`src/rtl/lu_sched_pkg.sv`:
```
// Shared encodings for the logic-unit scheduler: op select codes and FSM states.
package lu_sched_pkg;

  typedef enum logic [1:0] {
    ST_IDLE = 2'd0,
    ST_EXEC = 2'd1,
    ST_DONE = 2'd2
  } state_t;

  localparam logic [1:0] OP_OR   = 2'b00;
  localparam logic [1:0] OP_XOR  = 2'b01;
  localparam logic [1:0] OP_NOR  = 2'b10;
  localparam logic [1:0] OP_XNOR = 2'b11;

endpackage

```
`src/rtl/lu_core.sv`:
```
// Combinational bitwise logic unit shared by both requesters.
module lu_core
  import lu_sched_pkg::*;
#(
  parameter int WIDTH = 4
) (
  input  logic [WIDTH-1:0] x,
  input  logic [WIDTH-1:0] y,
  input  logic [1:0]       op,
  output logic [WIDTH-1:0] s
);

  always_comb begin
    s = x | y;
    case (op)
      OP_OR:   s = x | y;
      OP_XOR:  s = x ^ y;
      OP_NOR:  s = ~(x | y);
      OP_XNOR: s = ~(x ^ y);
      default: s = x | y;
    endcase
  end

endmodule

```
`src/rtl/lu_scheduler.sv`:
```
// Round-robin scheduler granting two requesters turns on one logic unit (IDLE/EXEC/DONE).
// Optional completed-operation counter port done_cnt is built when LU_SCHED_COUNT_EN is defined.
module lu_scheduler
  import lu_sched_pkg::*;
#(
  parameter int WIDTH = 4
) (
  input  logic             clk,
  input  logic             rst_n,
  input  logic             req0,
  input  logic [WIDTH-1:0] a0,
  input  logic [WIDTH-1:0] b0,
  input  logic [1:0]       op0,
  input  logic             req1,
  input  logic [WIDTH-1:0] a1,
  input  logic [WIDTH-1:0] b1,
  input  logic [1:0]       op1,
  output logic             gnt0,
  output logic             gnt1,
  output logic [WIDTH-1:0] result,
  output logic             busy
`ifdef LU_SCHED_COUNT_EN
  ,
  output logic [7:0]       done_cnt
`endif
);

  state_t           r_state;
  state_t           w_next;
  logic             r_last;
  logic             r_sel;
  logic [WIDTH-1:0] r_x;
  logic [WIDTH-1:0] r_y;
  logic [1:0]       r_op;
  logic [WIDTH-1:0] r_result;
  logic [WIDTH-1:0] w_s;
  logic             w_start;
  logic             w_pick1;

  // r_last = 1 means requester 1 was served last, so requester 0 wins a tie.
  assign w_start = (r_state == ST_IDLE) && (req0 || req1);
  assign w_pick1 = req1 && (!req0 || !r_last);

  always_ff @(posedge clk or negedge rst_n) begin
    if (!rst_n) r_state <= ST_IDLE;
    else        r_state <= w_next;
  end

  always_comb begin
    w_next = r_state;
    case (r_state)
      ST_IDLE: if (req0 || req1) w_next = ST_EXEC;
      ST_EXEC: w_next = ST_DONE;
      ST_DONE: w_next = ST_IDLE;
      default: w_next = ST_IDLE;
    endcase
  end

  always_comb begin
    busy = (r_state != ST_IDLE);
    gnt0 = (r_state == ST_DONE) && !r_sel;
    gnt1 = (r_state == ST_DONE) && r_sel;
  end

  always_ff @(posedge clk or negedge rst_n) begin
    if (!rst_n) begin
      r_last   <= 1'b1;
      r_sel    <= 1'b0;
      r_result <= '0;
    end else begin
      if (w_start)               r_sel    <= w_pick1;
      if (r_state == ST_EXEC)    r_result <= w_s;
      if (r_state == ST_DONE)    r_last   <= r_sel;
    end
  end

  // Operands are pure data: captured once per operation, no reset needed.
  always_ff @(posedge clk) begin
    if (w_start) begin
      r_x  <= w_pick1 ? a1  : a0;
      r_y  <= w_pick1 ? b1  : b0;
      r_op <= w_pick1 ? op1 : op0;
    end
  end

  lu_core #(.WIDTH(WIDTH)) u_core (
    .x  (r_x),
    .y  (r_y),
    .op (r_op),
    .s  (w_s)
  );

  assign result = r_result;

`ifdef LU_SCHED_COUNT_EN
  logic [7:0] r_cnt;

  always_ff @(posedge clk or negedge rst_n) begin
    if (!rst_n)                  r_cnt <= 8'd0;
    else if (r_state == ST_DONE) r_cnt <= r_cnt + 8'd1;
  end

  assign done_cnt = r_cnt;
`endif

endmodule

```
`config.mk`:
```
export PLATFORM = ihp-sg13g2
export DESIGN_NAME = lu_scheduler
export DESIGN_NICKNAME = d
export VERILOG_FILES = /design/src/rtl/lu_sched_pkg.sv /design/src/rtl/lu_core.sv /design/src/rtl/lu_scheduler.sv
export SDC_FILE = /design/constraint.sdc
export NUM_CORES = 1
export LEC_CHECK = 0
export ABC_AREA = 1
export BUFFER_PORTS_ARGS = -buffer_cell sg13g2_buf_2
export CAP_MARGIN = 30
export CORE_UTILIZATION = 40
export CTS_CLUSTER_DIAMETER = 100
export DETAILED_ROUTE_END_ITERATION = 16
export PLACE_DENSITY_LB_ADDON = 0.2
export SLEW_MARGIN = 40
export SYNTH_ARGS = -nofsm -noshare
export SYNTH_HDL_FRONTEND = slang
export SYNTH_SLANG_ARGS = --single-unit
```
`constraint.sdc`:
```
create_clock -name clk -period 1.02 [get_ports clk]
set_input_delay 0.153 -clock clk [delete_from_list [all_inputs] [get_ports clk]]
set_output_delay 0.153 -clock clk [all_outputs]
set_load 0.005 [all_outputs]
```
==> results.yml <==
sta:
  finalCritPeriodShare_pct: 87.9
  fmax_mhz: 1110
  setup_viol: 0
  drv_slew: 0
  finalCriticalPeriod_ps: 897
  hold_viol: 0
  fin_tns_setup_ps: 0
  relSlewSlack_pct: 94.8
  fin_skew_ps: 6.64
  grt_setup_unrepaired: "no"
  tightest_slew_ps: 131
  drv_fanout: 0
power_and_ir_drop:
  p_int_w: 0.00193
  sw_frac_of_total_pct: 28.5
  switchingPower_w: 0.000769
  clockPowerShare_pct: 9.7
  total_power_w: 0.00270
  power.density_mw_per_mm2: 1220
  pwr-share-seq_pct: 59.2
  pwr-share-comb_pct: 31.1
  ir_drop_v: 0.00837
  static-leakage-power_nw: 137
critical_path:
  required_ps: 870
  crit_arrival_ps: 740
  cp_max_fo: 3
  rr_startpoint: "r_state[1]"
  startpoint: "r_state[1]"
  setup.worst_path.start_class: "flop"
  endpoint_kind: "primary output"
  crit_type: "flop to primary output"
clock_tree:
  root_buffer: "buf_2"
  cts_tree: "done"
  clock_latency_ps: 190
  ctsHoldBuffers: 0
  h-tree-depth: 2
  clock_sinks: 18
  cts_setup_buffers: 0
  cts_buffers: 5
  cts_buffer_depth: 2
  cts_resized: 0
  clk_pin_slew_worst_paths_ps: 60
synthesis:
  yosysWarnings: 1
  avgSynthCellArea_sq_um: 14.3
  yosys.area_share.simple_pct: 40.0
  ys_types: 19
  ys_ff_latch: 18
  muxShareOfSynthArea_pct: 0
  syn_inst: 128
  seq_area_frac_synth_pct: 48.2
  synth_comb_area_leader: "simple AND/OR/NAND/NOR gates"
  synth_flop_cell: "dfrbpq_1"
  synth.area.top_cells: "dfrbpq_1 48%, nand2_1 15%, nand2b_1 12%"
  synthTopCellsByCount: "38 x nand2_1, 24 x nand2b_1, 22 x nand3_1"
  synth_top_area_cell: "dfrbpq_1"
  synth_xor_xnor_area_share_pct: 0
  syn_area_sq_mm: 0.00183
  synth_top_area_share_pct: 48.2
  synth_compound_area_share_pct: 2.58
  yosysMostFrequentCell: "nand2_1"
floorplan:
  die_w_um: 103
  io_pins: 31
  taps: 0
  die_area_sq_mm: 0.0105
  rows: 17
  die_h_um: 103
  initial_utilization_pct: 42.4
  core_area_sq_mm: 0.00432
drt:
  drtIter0Drc: 47
  totalWireLength_um: 3300
  drt_drc_violations_left: 0
  ant_nets: 0
  dr.pass1.iters: 4
  routedWlPerCell_um: 18.7
  vias: 857
  vias_per_cell: 4.84
status:
  status: "finished, final reports clean"
cells_and_area:
  syn_to_final_growth_pct: 20.9
  nets: 201
  drive_above_1_share_pct: 24.9
  diodes: 0
grt:
  grt_remaining_overflow: 0
  grt_pass1_vias: 934
  antenna_found_initial: 0
  grt_pass1_wl_um: 5440
  grt.metal2_usage_pct: 12.9
  grt_busiest_layer: "Metal2"
  grtUsagemetal4_pct: 0
  grt_max_degree: 9
  grtUsagemetal3_pct: 7.37
  track_usage_pct: 4.87
hold_path:
  worstHoldStart: "b0[1]"
  hold_class: "input pin to flop"
place:
  finalWeightedCongestion: 0.494
  numPortBuffers: 30
  hpwl_um: 2630
job:
  maxCapViolCount: 0
[worst max-delay path, stage by stage (launching register included)]
cell and delay [ps]:
dfrbpq_1 240, nand2_1 110, nor2b_1 100, buf_2 110
[worst paths after layout]
path                             endpoint  slack (ps)  cells after the start
worst min register to register  result[2]         300                      2
worst min-delay path               r_y[1]         200                      4
min in group asynchronous           r_sel         210                      1
worst max register to register     r_y[3]         140                      7
max in group asynchronous       result[2]         780                      1
worst max-delay path                 gnt1         120                      3
[metal layers]
metal | wire [um] | up-vias
Metal4 | 18 | 0
Metal3 | 1410 | 6
Metal5 | 0 | -
Metal1 | - | 497
Metal2 | 1870 | 354
[layout make-up]
class                   count  area [sq um]
multi-input cells          92           778
tie cells                  10          72.6
flip-flops and latches     18           882
repair buffers             37           332
clock buffers               5          45.4
clock inverters             2          10.9
inverters                  13          90.7
fillers                   285          2110
[flip-flops by register name, summed over array words and instances, names as in the netlist]
name,count
r_state,2
r_y,4
r_x,4
r_sel,1
result,4
r_last,1
r_op,2
[through the flow]
stage                     utilization, %  area (sq um)  worst slack (ps)  hold WS, ps  cells
final                               51.2          2210               123          196    177
after CTS                           51.2          2210               117          190    177
after detailed placement            49.9          2160               133          285    170
after floorplan                        -          1890               298          250    137
after global routing                51.2          2210              39.2          181    177
after global placement              49.9          2160               129          281    170
[placed cells by master (no fill, tap or decap), drive strengths merged]
cell type and n:
buf 42, nand2 39, nand2b 24, nand3 22, dfrbpq 18, inv 15, tiehi 10, a21oi 3
nor2 2, nor2b 1, o21ai 1
[cells by family (layout without fill, tap and decap cells)]
group / after synthesis / in the layout
AO/OA/AOI/OAI: 4 / 4
flip-flops: 18 / 18
buffers and inverters: 17 / 57
AND/OR/NAND/NOR: 88 / 88
other: 1 / 10
[power groups by stage]
stage | registers (W) | clock network [W] | logic, W
floorplan | 0.00157 | 0 | 0.000664
finish | 0.00160 | 0.000262 | 0.000841
global route | 0.00163 | 0.000308 | 0.000970
global placement | 0.00161 | 0 | 0.000837
CTS | 0.00160 | 0.000272 | 0.000855
detailed placement | 0.00161 | 0 | 0.000848
Power figures use the tool's default switching activity.
